## config.mk

```make
export PLATFORM = ihp-sg13g2
export DESIGN_NAME = cp0_unit
export DESIGN_NICKNAME = d
export VERILOG_FILES = /design/src/rtl/cp0_pkg.sv /design/src/rtl/cp0_unit.sv
export SDC_FILE = /design/constraint.sdc
export NUM_CORES = 1
export LEC_CHECK = 0
export ABC_AREA = 0
export BUFFER_PORTS_ARGS = -buffer_cell sg13g2_buf_2
export CAP_MARGIN = 5
export CORE_AREA = 24 24 139 142
export CTS_BUF_LIST = sg13g2_buf_8
export DETAILED_ROUTE_END_ITERATION = 10
export DIE_AREA = 0 0 163 166
export GPL_ROUTABILITY_DRIVEN = 0
export PLACE_DENSITY = 0.86
export SYNTH_ARGS = -nofsm -noshare
export SYNTH_HDL_FRONTEND = slang
export SYNTH_SLANG_ARGS = --single-unit
```

## constraint.sdc

```tcl
create_clock -name clk -period 1.4 [get_ports clk]
set_clock_uncertainty 0.2 [all_clocks]
set_input_delay 0.14 -clock clk [delete_from_list [all_inputs] [get_ports clk]]
set_output_delay 0.14 -clock clk [all_outputs]
set_load 0.005 [all_outputs]
```

## src/rtl/cp0_pkg.sv

```systemverilog
// Shared CP0 definitions: register numbers, exception codes and field positions
// used by the coprocessor-0 block and anything that decodes its registers.
package cp0_pkg;

  localparam logic [4:0] REG_SR    = 5'd12;
  localparam logic [4:0] REG_CAUSE = 5'd13;
  localparam logic [4:0] REG_EPC   = 5'd14;
  localparam logic [4:0] REG_PRID  = 5'd15;

  localparam logic [4:0] EXC_INT  = 5'd0;
  localparam logic [4:0] EXC_ADEL = 5'd4;
  localparam logic [4:0] EXC_ADES = 5'd5;
  localparam logic [4:0] EXC_RI   = 5'd10;
  localparam logic [4:0] EXC_OV   = 5'd12;

  localparam int SR_IE_BIT    = 0;
  localparam int SR_EXL_BIT   = 1;
  localparam int IM_LSB       = 10;
  localparam int IP_LSB       = 10;
  localparam int INT_W        = 6;
  localparam int CAUSE_BD_BIT = 31;
  localparam int EXC_LSB      = 2;
  localparam int EXC_W        = 5;

  // EPC always holds a word address
  function automatic logic [31:0] word_align(input logic [31:0] v);
    return v & 32'hFFFF_FFFC;
  endfunction

endpackage

```

## src/rtl/cp0_unit.sv

```systemverilog
// Coprocessor 0: SR/Cause/EPC/PRId, interrupt and exception entry, eret.
// Single-cycle decision: intreq is combinational, state updates at the edge.
module cp0_unit
  import cp0_pkg::*;
#(
  parameter int          NUM_HWINT  = 6,
  parameter logic [31:0] PRID_VAL   = 32'h0000_0000,
  parameter bit          EPC_BYPASS = 1'b1
) (
  input  logic                 clk,
  input  logic                 clr,
  input  logic                 we,
  input  logic [4:0]           addr,
  input  logic [31:0]          wd,
  output logic [31:0]          rd,
  input  logic [31:0]          pc8_m,
  input  logic                 bd,
  input  logic [4:0]           exccode,
  input  logic                 exlclr,
  input  logic [NUM_HWINT-1:0] hwint,
  output logic                 intreq,
  output logic [31:0]          epc,
  output logic                 exl
);

  localparam logic [INT_W-1:0] HW_MASK = INT_W'((1 << NUM_HWINT) - 1);

  logic [INT_W-1:0] im_q, im_d;
  logic [INT_W-1:0] ip_q, ip_d;
  logic             exl_q, exl_d;
  logic             ie_q, ie_d;
  logic             bd_q, bd_d;
  logic [EXC_W-1:0] exc_q, exc_d;
  logic [31:0]      epc_q, epc_d;

  logic [INT_W-1:0] hw_ext;
  logic             int_pending;
  logic             wr_sr;
  logic             wr_epc;
  logic [31:0]      epc_exc;

  always_comb begin
    hw_ext = '0;
    hw_ext[NUM_HWINT-1:0] = hwint;
  end

  assign int_pending = ie_q & (|(ip_q & im_q));
  assign intreq      = ~exl_q & (int_pending | (exccode != EXC_INT));
  assign wr_sr       = we & ~intreq & (addr == REG_SR);
  assign wr_epc      = we & ~intreq & (addr == REG_EPC);
  // Delay-slot instructions restart at the branch, one word earlier
  assign epc_exc     = word_align(bd ? (pc8_m - 32'd12) : (pc8_m - 32'd8));

  always_comb begin
    im_d  = im_q;
    ip_d  = hw_ext & HW_MASK;
    exl_d = exl_q;
    ie_d  = ie_q;
    bd_d  = bd_q;
    exc_d = exc_q;
    epc_d = epc_q;
    if (intreq) begin
      exl_d = 1'b1;
      bd_d  = bd;
      exc_d = int_pending ? EXC_INT : exccode;
      epc_d = epc_exc;
    end else begin
      if (wr_sr) begin
        im_d  = wd[IM_LSB +: INT_W] & HW_MASK;
        exl_d = wd[SR_EXL_BIT];
        ie_d  = wd[SR_IE_BIT];
      end
      if (wr_epc) begin
        epc_d = word_align(wd);
      end
      // eret overrides a simultaneous mtc0 to SR for the EXL bit
      if (exlclr) begin
        exl_d = 1'b0;
      end
    end
  end

  always_ff @(posedge clk or posedge clr) begin
    if (clr) begin
      im_q  <= '0;
      ip_q  <= '0;
      exl_q <= 1'b0;
      ie_q  <= 1'b0;
      bd_q  <= 1'b0;
      exc_q <= '0;
      epc_q <= '0;
    end else begin
      im_q  <= im_d;
      ip_q  <= ip_d;
      exl_q <= exl_d;
      ie_q  <= ie_d;
      bd_q  <= bd_d;
      exc_q <= exc_d;
      epc_q <= epc_d;
    end
  end

  always_comb begin
    rd = '0;
    case (addr)
      REG_SR: begin
        rd[IM_LSB +: INT_W] = im_q;
        rd[SR_EXL_BIT]      = exl_q;
        rd[SR_IE_BIT]       = ie_q;
      end
      REG_CAUSE: begin
        rd[CAUSE_BD_BIT]      = bd_q;
        rd[IP_LSB +: INT_W]   = ip_q;
        rd[EXC_LSB +: EXC_W]  = exc_q;
      end
      REG_EPC:  rd = epc_q;
      REG_PRID: rd = PRID_VAL;
      default:  rd = '0;
    endcase
  end

  assign epc = (EPC_BYPASS && we && (addr == REG_EPC)) ? word_align(wd) : epc_q;
  assign exl = exl_q;

endmodule

```

==> summary.md, run 1 <==
| Metric | Value |
|---|---|
| Status | complete, but fails checks |
| Failing checks | negative setup slack |
| Worst skew pair latency | 180 ps |
| ANT cells | 0 |
| Crit Path Category | register to output port |
| CTS Buf Count | 9 |
| Post-synth top cells | dfrbpq_1 (50), mux2_1 (44), nor2_1 (37), a21oi_1 (29), and2_1 (27) |
| Final worst setup slack | -41.7 ps |
| Yosys warns | 1 |
| Tot GR Track Use | 0.0947 |
| DP HPWL | 15200 um |
| FF+latch area | 0.00247 mm^2 |
| CP Cell Sequence | a22oi_1, nand3_1, buf_4, a21oi_2, buf_2, inv_4, buf_8, buf_16, buf_8 |
| WP data arrival | 1100 ps |
| Crit-path max FO | 2 |
| Synth area leader | dfrbpq_1 |
| Largest net degree at the start of global routing | 9 |
| Top cells by area, synth | dfrbpq_1 (40%), mux2_1 (13%), nor2_1 (4.4%), a21oi_1 (4.3%), and2_1 (4.0%) |
| DRT iter0 DRCs | 382 |
| Max-fanout violation count | 0 |
| IO Pins | 151 |
| H-tree depth | 3 |
| Longest Clk Path Bufs | 2 |
| Fillers | 558 |
| Die ar. | 0.0271 mm^2 |
| Via count | 4184 |
| CP max stage cell | dfrbpq_2 |
| Tap cells | 0 |
| Vias in the first global route | 4038 |
| Max IR drop VDD | 8.52 mV |
| Req. time, crit path | 1060 ps |
| Max Cap Viol | 0 |
| Detail-routed net length per standard cell | 30.4 um |
| Layout area overhead | 56.6% |
| Share of cells above drive strength 1 | 0.367 |
| Core Region | 0.0130 mm^2 |
| Design Area, Final | 0.00955 mm^2 |
| Pre-CTS setup slack | -143 ps |
| Hold path start | pc8_m[24] |
| Initial Utilization | 0.469 |
| Area of the multi-input gates | 0.00336 mm^2 |
| Final Setup Violations | 9 |
| CTS root buffer | buf_8 |
| Leak | 0.311 uW |
| Final WL | 20500 um |
| Post-synthesis sequential element count | 50 |
| First-pass GRT wire length | 28700 um |
| Top-count cell post-synth | dfrbpq_1 |
| Launch point of the worst reg-to-reg path | im_q[3]$_DFFE_PP0P_ |
| Max Freq | 0.694 GHz |
| Vias per cell | 6.19 |
| Clk slew on worst S/H paths | 30 ps |
| Antenna violations before repair | 0 |
| Avg Inst Size Synth | 15.4 um^2 |
| Synth cell types | 35 |
| Row cnt | 30 |
| RSZ-0062 raised after global routing | true |
| Post-route minimum period | 1440 ps |
| Worst slew pin tran | 311 ps |
| CP endpoint kind | output port |
| Count of buffer and inverter cells on the critical path | 6 |
| Worst Setup SP | im_q[3]$_DFFE_PP0P_ |
| Hold Crit Class | primary input to register |
| Fin. Hold Viols | 0 |
| DRT antenna net count | 0 |
| Post-synthesis instance total | 395 |
| Die H | 166 um |
| Primary FF master, synth | dfrbpq_1 |
| Worst slew margin | 0.876 |
| PD cells | 669 mW/mm^2 |
| Die Wd | 163 um |
| Drt pass-1 iters | 5 |
| GRT Residual Overflow | 0 |
| Layout Nets | 757 |
| Post-synth top area share | 0.402 |
| CP dominant cell by count | buf_8 |
| Worst setup SP type | register |
| Slew Viols, Final | 0 |
| Slowest stage delay, CP | 190 ps |
| CP delay by family, top | buffers and inverters |
| Post-Place Cell Area | 0.00808 mm^2 |
| Residual DRC count | 0 |
| Synthesized area | 0.00610 mm^2 |
| Clk sinks | 50 |
| Sequential element share of the synthesized area | 0.402 |
| CTS tree | built |
| Port-buffer cells | 146 |
| Period utilization | 1.03 |
| Setup total negative slack | -152 ps |
## final timing paths
check / slack, ps / to / cells after the start
max: -40 / intreq / 9
min in group asynchronous: 80 / epc_q[17]$_DFFE_PP0P_ / 2
min: 20 / epc_q[24]$_DFFE_PP0P_ / 3
min reg2reg: 110 / exc_q[2]$_DFFE_PP0P_ / 2
max in group asynchronous: 550 / bd_q$_DFFE_PP0P_ / 4
max reg2reg: -30 / epc_q[14]$_DFFE_PP0P_ / 11
## what timing repair did
| item | CTS | global route |
|---|---|---|
| setup endpoints to repair | 44 | 93 |
| pin swaps | 8 | 15 |
| hold endpoints to repair | 20 | 1 |
| resized for setup | 25 | 58 |
| setup buffers | 15 | 23 |
| hold buffers | 20 | 1 |
## worst register-to-register path, stage by stage, from the launching register on
cell and delay [ps]:
dfrbpq_2 190, a22oi_1 100, nand3_1 110, buf_4 100, a21oi_2 80, buf_2 100
inv_4 30, buf_8 80, buf_8 90, buf_8 90, nor2_2 70, a21oi_1 60
## per-layer routing
metal / global-route usage / share of wire / up-vias / wire length (um)
Metal5: 0 / 0.00019 / - / 4
Metal3: 0.129 / 0.37 / 244 / 7660
Metal1: - / - / 1988 / -
Metal4: 0.00441 / 0.079 / 2 / 1620
Metal2: 0.259 / 0.55 / 1950 / 11200
## layout make-up
| class | instances | area share |
|---|---|---|
| Multi-Input combinational cell | 289 | 0.352 |
| Timing Repair Buffer | 295 | 0.348 |
| Sequential cell | 50 | 0.258 |
| Clock buffer | 9 | 0.0222 |
| Inverter | 25 | 0.0150 |
| Clock inverter | 6 | 0.00342 |
| Tie cell | 2 | 0.00152 |
## registers in the layout, indices dropped and copies added (netlist names)
signal,flops
epc_q,30
im_q,6
ip_q,6
exc_q,5
bd_q,1
exl,1
ie_q,1
## per-stage QoR
step | instances | utilization | power, uW | hold WS (ps)
floorplan | 396 | - | 3790 | -27.8
global placement | 607 | 0.621 | 4680 | 31.4
detailed placement | 607 | 0.621 | 4760 | 31.3
CTS | 656 | 0.687 | 5940 | 0.0807
global route | 676 | 0.734 | 6700 | 19.1
finish | 676 | 0.734 | 6390 | 19.7
## cell usage in the layout, fill, tap and decap left out, types with 5 or more instances in the layout
cell and n:
buf_1 80, nand4_1 9, nor4_1 9, nor2b_1 5
a22oi_1 17, o21ai_1 17, nor2_1 23, inv_1 29
nor3_1 12, buf_2 154, and2_1 26, buf_8 35
nand2_1 13, buf_4 8, dfrbpq_1 41, a21oi_1 25
nor2_2 15, buf_16 6, a21o_1 5, xnor2_1 12
nand3_1 14, dlygate4sd3_1 21, mux2_1 42, nand2b_1 5
dfrbpq_2 9, nor4_2 7
## logic make-up after synthesis
group | share of synthesized area
compound gates | 0.116
xor+xnor | 0.0357
buf+inv | 0.0693
flops | 0.402
mux | 0.131
other cells | 0.00119
simple gates | 0.245
## report_power, final
group	internal (uW)	switching, uW	total [uW]
clock network	486	371	858
logic	1460	1150	2610
registers	2700	219	2920
No activity file was read; power rests on OpenSTA's default activity.
==> run 2: changes to the inputs <==
--- a/config.mk
+++ b/config.mk
@@ -8,12 +8,13 @@
 export ABC_AREA = 0
 export BUFFER_PORTS_ARGS = -buffer_cell sg13g2_buf_2
 export CAP_MARGIN = 5
-export CORE_AREA = 24 24 139 142
-export CTS_BUF_LIST = sg13g2_buf_8
+export CORE_AREA = 24 24 123 165
+export CTS_BUF_LIST = sg13g2_buf_16
+export CTS_CLUSTER_SIZE = 6
 export DETAILED_ROUTE_END_ITERATION = 10
-export DIE_AREA = 0 0 163 166
+export DIE_AREA = 0 0 147 189
 export GPL_ROUTABILITY_DRIVEN = 0
-export PLACE_DENSITY = 0.86
+export PLACE_DENSITY = 0.84
 export SYNTH_ARGS = -nofsm -noshare
 export SYNTH_HDL_FRONTEND = slang
 export SYNTH_SLANG_ARGS = --single-unit
==> run 2 against run 1 <==
Compared with the run above: the flow still finishes with violations (negative setup slack); critical endpoint is now im_q[3]$_DFFE_PP0P_; sequential power hardly changed; sequential share of layout area up 0.87 points; first-iteration DRC count fell by 18%; critical path type is now register to register; total power up 1.5%; global-route usage is 0.27 points lower; non-clock buffer count fell by 18.
==> summary.md, run 2 (same netlist as run 1, synthesis figures left out) <==
| Metric | Value |
|---|---|
| Drt pass-1 iters | 5 |
| Slowest stage delay, CP | 190 ps |
| CP Cell Sequence | a22oi_1, nand3_1, a21oi_2, buf_2, buf_2, nand2b_1, buf_8, mux2_1 |
| Via count | 3989 |
| Vias per cell | 6.06 |
| PD cells | 703 mW/mm^2 |
| Max Cap Viol | 0 |
| Detail-routed net length per standard cell | 30.1 um |
| Worst skew pair latency | 170 ps |
| Port-buffer cells | 146 |
| Layout Utilization | 0.686 |
| Metal3 WL | 7290 um |
| Final WL | 19800 um |
| Clk slew on worst S/H paths | 20 ps |
| Max IR drop VDD | 6.88 mV |
| Fin. Hold Viols | 0 |
| Antenna violations before repair | 0 |
| Final worst setup slack | -7.20 ps |
| CTS root buffer | buf_16 |
| RSZ-0062 raised after global routing | true |
| Layout Nets | 739 |
| DP HPWL | 15200 um |
| Die ar. | 0.0278 mm^2 |
| Metal2 wire length | 10800 um |
| Post-route minimum period | 1410 ps |
| Initial Utilization | 0.453 |
| Worst setup SP type | register |
| Longest Clk Path Bufs | 2 |
| Leak | 0.346 uW |
| Failing checks | negative setup slack |
| Flop-to-flop setup slack | -7 ps |
| Final Setup Violations | 2 |
| CP dominant cell by count | buf_2 |
| CP endpoint kind | register |
| Crit Path Category | register to register |
| Req. time, crit path | 1240 ps |
| Power consumption | 6490 uW |
| Row cnt | 36 |
| Fillers | 645 |
| Die H | 189 um |
| GRT Residual Overflow | 0 |
| Clk sinks | 50 |
| Layout area overhead | 51.2% |
| Max-fanout violation count | 0 |
| Tot GR Track Use | 0.0920 |
| DRT iter0 DRCs | 313 |
| DRT antenna net count | 0 |
| Status | complete, but fails checks |
| Metal4 wire len | 1680 um |
| Hold path depth | 3 |
| Most common cell after layout, fill and taps aside | buf_2 |
| Setup total negative slack | -8.53 ps |
| CTS tree | built |
| R2R cell count | 8 |
| Biggest register | epc_q |
| Residual DRC count | 0 |
| Hold Crit Class | primary input to register |
| Worst setup path end | im_q[3]$_DFFE_PP0P_ |
| CP max stage cell | dfrbpq_2 |
| Vias in the first global route | 3763 |
| Core Region | 0.0135 mm^2 |
| WP data arrival | 1250 ps |
| ANT cells | 0 |
| CTS Buf Count | 9 |
| Die Wd | 147 um |
| Tap cells | 0 |
| Max reg flops | 30 |
| Slew Viols, Final | 0 |
| Pre-CTS setup slack | -116 ps |
| Largest net degree at the start of global routing | 9 |
| RR Endpoint | im_q[3]$_DFFE_PP0P_ |
| Commonest cells after routing, fill and taps aside | buf_2 (164), buf_1 (69), mux2_1 (44), dfrbpq_1 (43), nor2_1 (31) |
| Crit-path max FO | 7 |
| Area of the multi-input gates | 0.00328 mm^2 |
| Share of cells above drive strength 1 | 0.340 |
| H-tree depth | 3 |
| Max Freq | 0.711 GHz |
| Worst slew pin tran | 238 ps |
| Top Registers | epc_q: 30 flops, im_q: 6 flops, ip_q: 6 flops |
| Worst Setup SP | im_q[1]$_DFFE_PP0P_ |
| FF+latch area | 0.00246 mm^2 |
| Launch point of the worst reg-to-reg path | im_q[1]$_DFFE_PP0P_ |
| First-pass GRT wire length | 28000 um |
| Worst slew margin | 0.905 |
| Period utilization | 1.01 |
| IO Pins | 151 |
## run 2: what timing repair did
item                                    in CTS  in global routing
endpoints found under the setup margin      34                 57
setup buffers                                4                 13
resized for setup                            5                 35
pin swaps                                    2                 12
hold buffers                                19                  0
endpoints found under the hold margin       19                  0
## run 2: how the worst min path moves through the flow
stage	startpoint	to	slack, ps
floorplan	hwint[0]	ip_q[0]$_DFF_PP0_	-30
global placement	hwint[0]	ip_q[0]$_DFF_PP0_	30
detailed placement	hwint[1]	ip_q[1]$_DFF_PP0_	30
CTS	pc8_m[6]	epc_q[6]$_DFFE_PP0P_	7
global route	pc8_m[6]	epc_q[6]$_DFFE_PP0P_	10
finish	pc8_m[13]	epc_q[13]$_DFFE_PP0P_	20
## run 2: final cells by class
class | instances | share of cell area
Multi-Input combinational cell | 289 | 0.355
Timing Repair Buffer | 277 | 0.313
Sequential cell | 50 | 0.267
Clock buffer | 9 | 0.0442
Inverter | 25 | 0.0151
Clock inverter | 6 | 0.00354
Tie cell | 2 | 0.00157
## run 2: stage by stage
step	hold slack [ps]	cell area [um^2]	std cells
2_1_floorplan	-27.8	6110	396
3_3_place_gp	31.4	8100	609
3_5_place_dp	31.8	8100	609
4_1_cts	7.44	8900	646
5_1_grt	11.4	9230	658
6_report	17.6	9230	658
## run 2: power breakdown
part	switching, uW	total (uW)	internal (uW)
registers	218	2920	2710
clock network	455	1400	947
logic	986	2160	1170
## run 2: routing by layer
layer | vias to the layer above | track usage | part of all wire
Metal1 | 1952 | - | -
Metal3 | 229 | 0.117 | 0.37
Metal4 | 8 | 0.00879 | 0.085
Metal5 | - | 0 | 0.0021
Metal2 | 1800 | 0.260 | 0.55
## run 2: critical path, delay by kind of cell, from the launching register on
kind            cells  cell delay [ps]
buf+inv             3              310
simple gates        2              220
compound gates      2              220
flops               1              190
mux                 1              140
==> run 3: changes to the inputs <==
==> constraint.sdc (replaced) <==
create_clock -name clk -period 1.14 [get_ports clk]
set_clock_uncertainty 0.2 [all_clocks]
set_input_delay 0.114 -clock clk [delete_from_list [all_inputs] [get_ports clk]]
set_output_delay 0.114 -clock clk [all_outputs]
set_load 0.005 [all_outputs]
==> run 3 against run 2 <==
Compared with the run above: the flow still finishes with violations (negative setup slack); first-iteration DRC count is 43% higher; die area unchanged; flip-flop and latch count did not move; sequential power up 23%; largest cell class is now buffers.
==> summary.md, run 3 (same netlist as run 1, synthesis figures left out) <==
| Metric | Value |
|---|---|
| Commonest cells after routing, fill and taps aside | buf_2 (173), buf_1 (138), dfrbpq_1 (47), mux2_1 (44), inv_1 (29) |
| Max Freq | 0.680 GHz |
| Worst skew pair latency | 160 ps |
| Residual DRC count | 0 |
| Cell count after placement | 662 |
| PD cells | 871 mW/mm^2 |
| Final Setup Violations | 107 |
| Clk sinks | 50 |
| Most common cell after layout, fill and taps aside | buf_2 |
| CP endpoint kind | register |
| Drt pass-1 iters | 5 |
| Detail-routed net length per standard cell | 33.7 um |
| Area of the multi-input gates | 0.00347 mm^2 |
| Slowest stage delay, CP | 190 ps |
| Slew Viols, Final | 0 |
| Vias in the first global route | 4417 |
| CTS root buffer | buf_16 |
| Hold Crit Class | primary input to asynchronous set/reset pin |
| Post-Place Cell Area | 0.00864 mm^2 |
| CTS Buf Count | 9 |
| Final Non-Filler Cells | 759 |
| Longest Clk Path Bufs | 2 |
| Post-route minimum period | 1470 ps |
| Final WL | 25600 um |
| Layout area overhead | 75.8% |
| Worst setup SP type | register |
| Status | complete, but fails checks |
| DRT antenna net count | 0 |
| Via count | 4812 |
| WP data arrival | 1290 ps |
| Vias per cell | 6.34 |
| Top Registers | epc_q: 30 flops, im_q: 6 flops, ip_q: 6 flops |
| Core Region | 0.0135 mm^2 |
| GRT Residual Overflow | 0 |
| Final worst setup slack | -330 ps |
| Max reg flops | 30 |
| Fin. Hold Viols | 0 |
| Crit-path max FO | 8 |
| Tap cells | 0 |
| Port-buffer cells | 146 |
| Die H | 189 um |
| Clk slew on worst S/H paths | 30 ps |
| H-tree depth | 3 |
| Row cnt | 36 |
| Max-fanout violation count | 0 |
| CP Cell Sequence | a22oi_1, nand3_1, a21oi_2, buf_2, inv_4, buf_2, buf_8, nor2_1, a221oi_1 |
| Setup total negative slack | -21160 ps |
| Tot GR Track Use | 0.104 |
| Share of cells above drive strength 1 | 0.377 |
| Die ar. | 0.0278 mm^2 |
| Req. time, crit path | 960 ps |
| Layout Nets | 840 |
| Count of buffer and inverter cells on the critical path | 4 |
| DP HPWL | 16300 um |
| Largest net degree at the start of global routing | 9 |
| DRT iter0 DRCs | 449 |
| Initial Utilization | 0.453 |
| CTS tree | built |
| Die Wd | 147 um |
| Crit Path Category | register to register |
| Failing checks | negative setup slack |
| Biggest register | epc_q |
| FF+latch area | 0.00245 mm^2 |
| Power consumption | 9340 uW |
| Worst slew margin | 0.864 |
| R2R cell count | 9 |
| RR Endpoint | epc_q[29]$_DFFE_PP0P_ |
| Max Cap Viol | 0 |
| First-pass GRT wire length | 31900 um |
| Launch point of the worst reg-to-reg path | im_q[5]$_DFFE_PP0P_ |
| Leak | 0.300 uW |
| CP delay by family, top | buffers and inverters |
| Flop-to-flop setup slack | -330 ps |
| CP dominant cell by count | buf_2 |
| Worst slew pin tran | 342 ps |
| Fillers | 469 |
| IO Pins | 151 |
| RSZ-0062 raised after global routing | true |
| ANT cells | 0 |
| Max IR drop VDD | 9.48 mV |
| Antenna violations before repair | 0 |
| Design Area, Final | 0.0107 mm^2 |
| CP max stage cell | dfrbpq_1 |
| Layout Utilization | 0.797 |
| Period utilization | 1.29 |
==> run 3: cell count changes in the layout (fill, tap and decap cells not counted), moves of 10 or more <==
| cell | change |
|---|---|
| buf_1 | +69 |
| nor2_1 | -15 |
| nor2_2 | +15 |
| buf_16 | +10 |
==> run 3: per-layer routing <==
layer / up-vias / GRT usage / routed length (um) / part of all wire
Metal1: 2154 / - / - / -
Metal2: 2269 / 0.291 / 13400 / 0.52
Metal3: 380 / 0.131 / 8980 / 0.35
Metal4: 9 / 0.0132 / 3190 / 0.12
Metal5: - / 0 / 31 / 0.0012
==> run 3: what timing repair did <==
| action | 4_1_cts | 5_1_grt |
|---|---|---|
| pin swaps | 34 | 32 |
| hold buffers | 21 | 0 |
| gates resized for setup | 33 | 83 |
| setup endpoints to repair | 104 | 107 |
| endpoints found under the hold margin | 21 | 0 |
| setup buffers | 45 | 31 |
==> run 3: per-stage QoR <==
stage	hold WS, ps	setup WS, ps
3_3_place_gp	5.01	-333
5_1_grt	21.4	-384
6_report	17.6	-330
2_1_floorplan	-53.8	-158
4_1_cts	13.2	-239
3_5_place_dp	6.10	-354
==> run 3: final cells by class <==
cell class              count  share of cell area
repair buffers            378               0.392
multi-input cells         289               0.324
flip-flops and latches     50               0.229
clock buffers               9              0.0381
inverters                  25              0.0134
clock inverters             6             0.00304
tie cells                   2             0.00135
==> run 3: worst max-delay path by stage <==
stage,end,slack (ps),startpoint,cells past startpoint
global placement,epc_q[13]$_DFFE_PP0P_,-330,pc8_m[6],9
global route,im_q[0]$_DFFE_PP0P_,-380,im_q[5]$_DFFE_PP0P_,8
floorplan,epc_q[29]$_DFFE_PP0P_,-160,pc8_m[6],6
finish,epc_q[29]$_DFFE_PP0P_,-330,im_q[5]$_DFFE_PP0P_,9
CTS,intreq,-240,ip_q[2]$_DFF_PP0_,7
detailed placement,epc_q[13]$_DFFE_PP0P_,-350,pc8_m[6],9
==> run 3: worst register-to-register path, stage delays in order (launching register included) <==
cell	delay, ps
dfrbpq_1	190
a22oi_1	120
nand3_1	190
a21oi_2	110
buf_2	100
inv_4	50
buf_2	100
buf_8	90
nor2_1	110
a221oi_1	70
==> run 3: report_power, final <==
group          internal, uW  switching, uW  total, uW
logic                  2260           1720       3980
registers              3320            277       3590
clock network          1160            601       1770
total                  6750           2600       9340
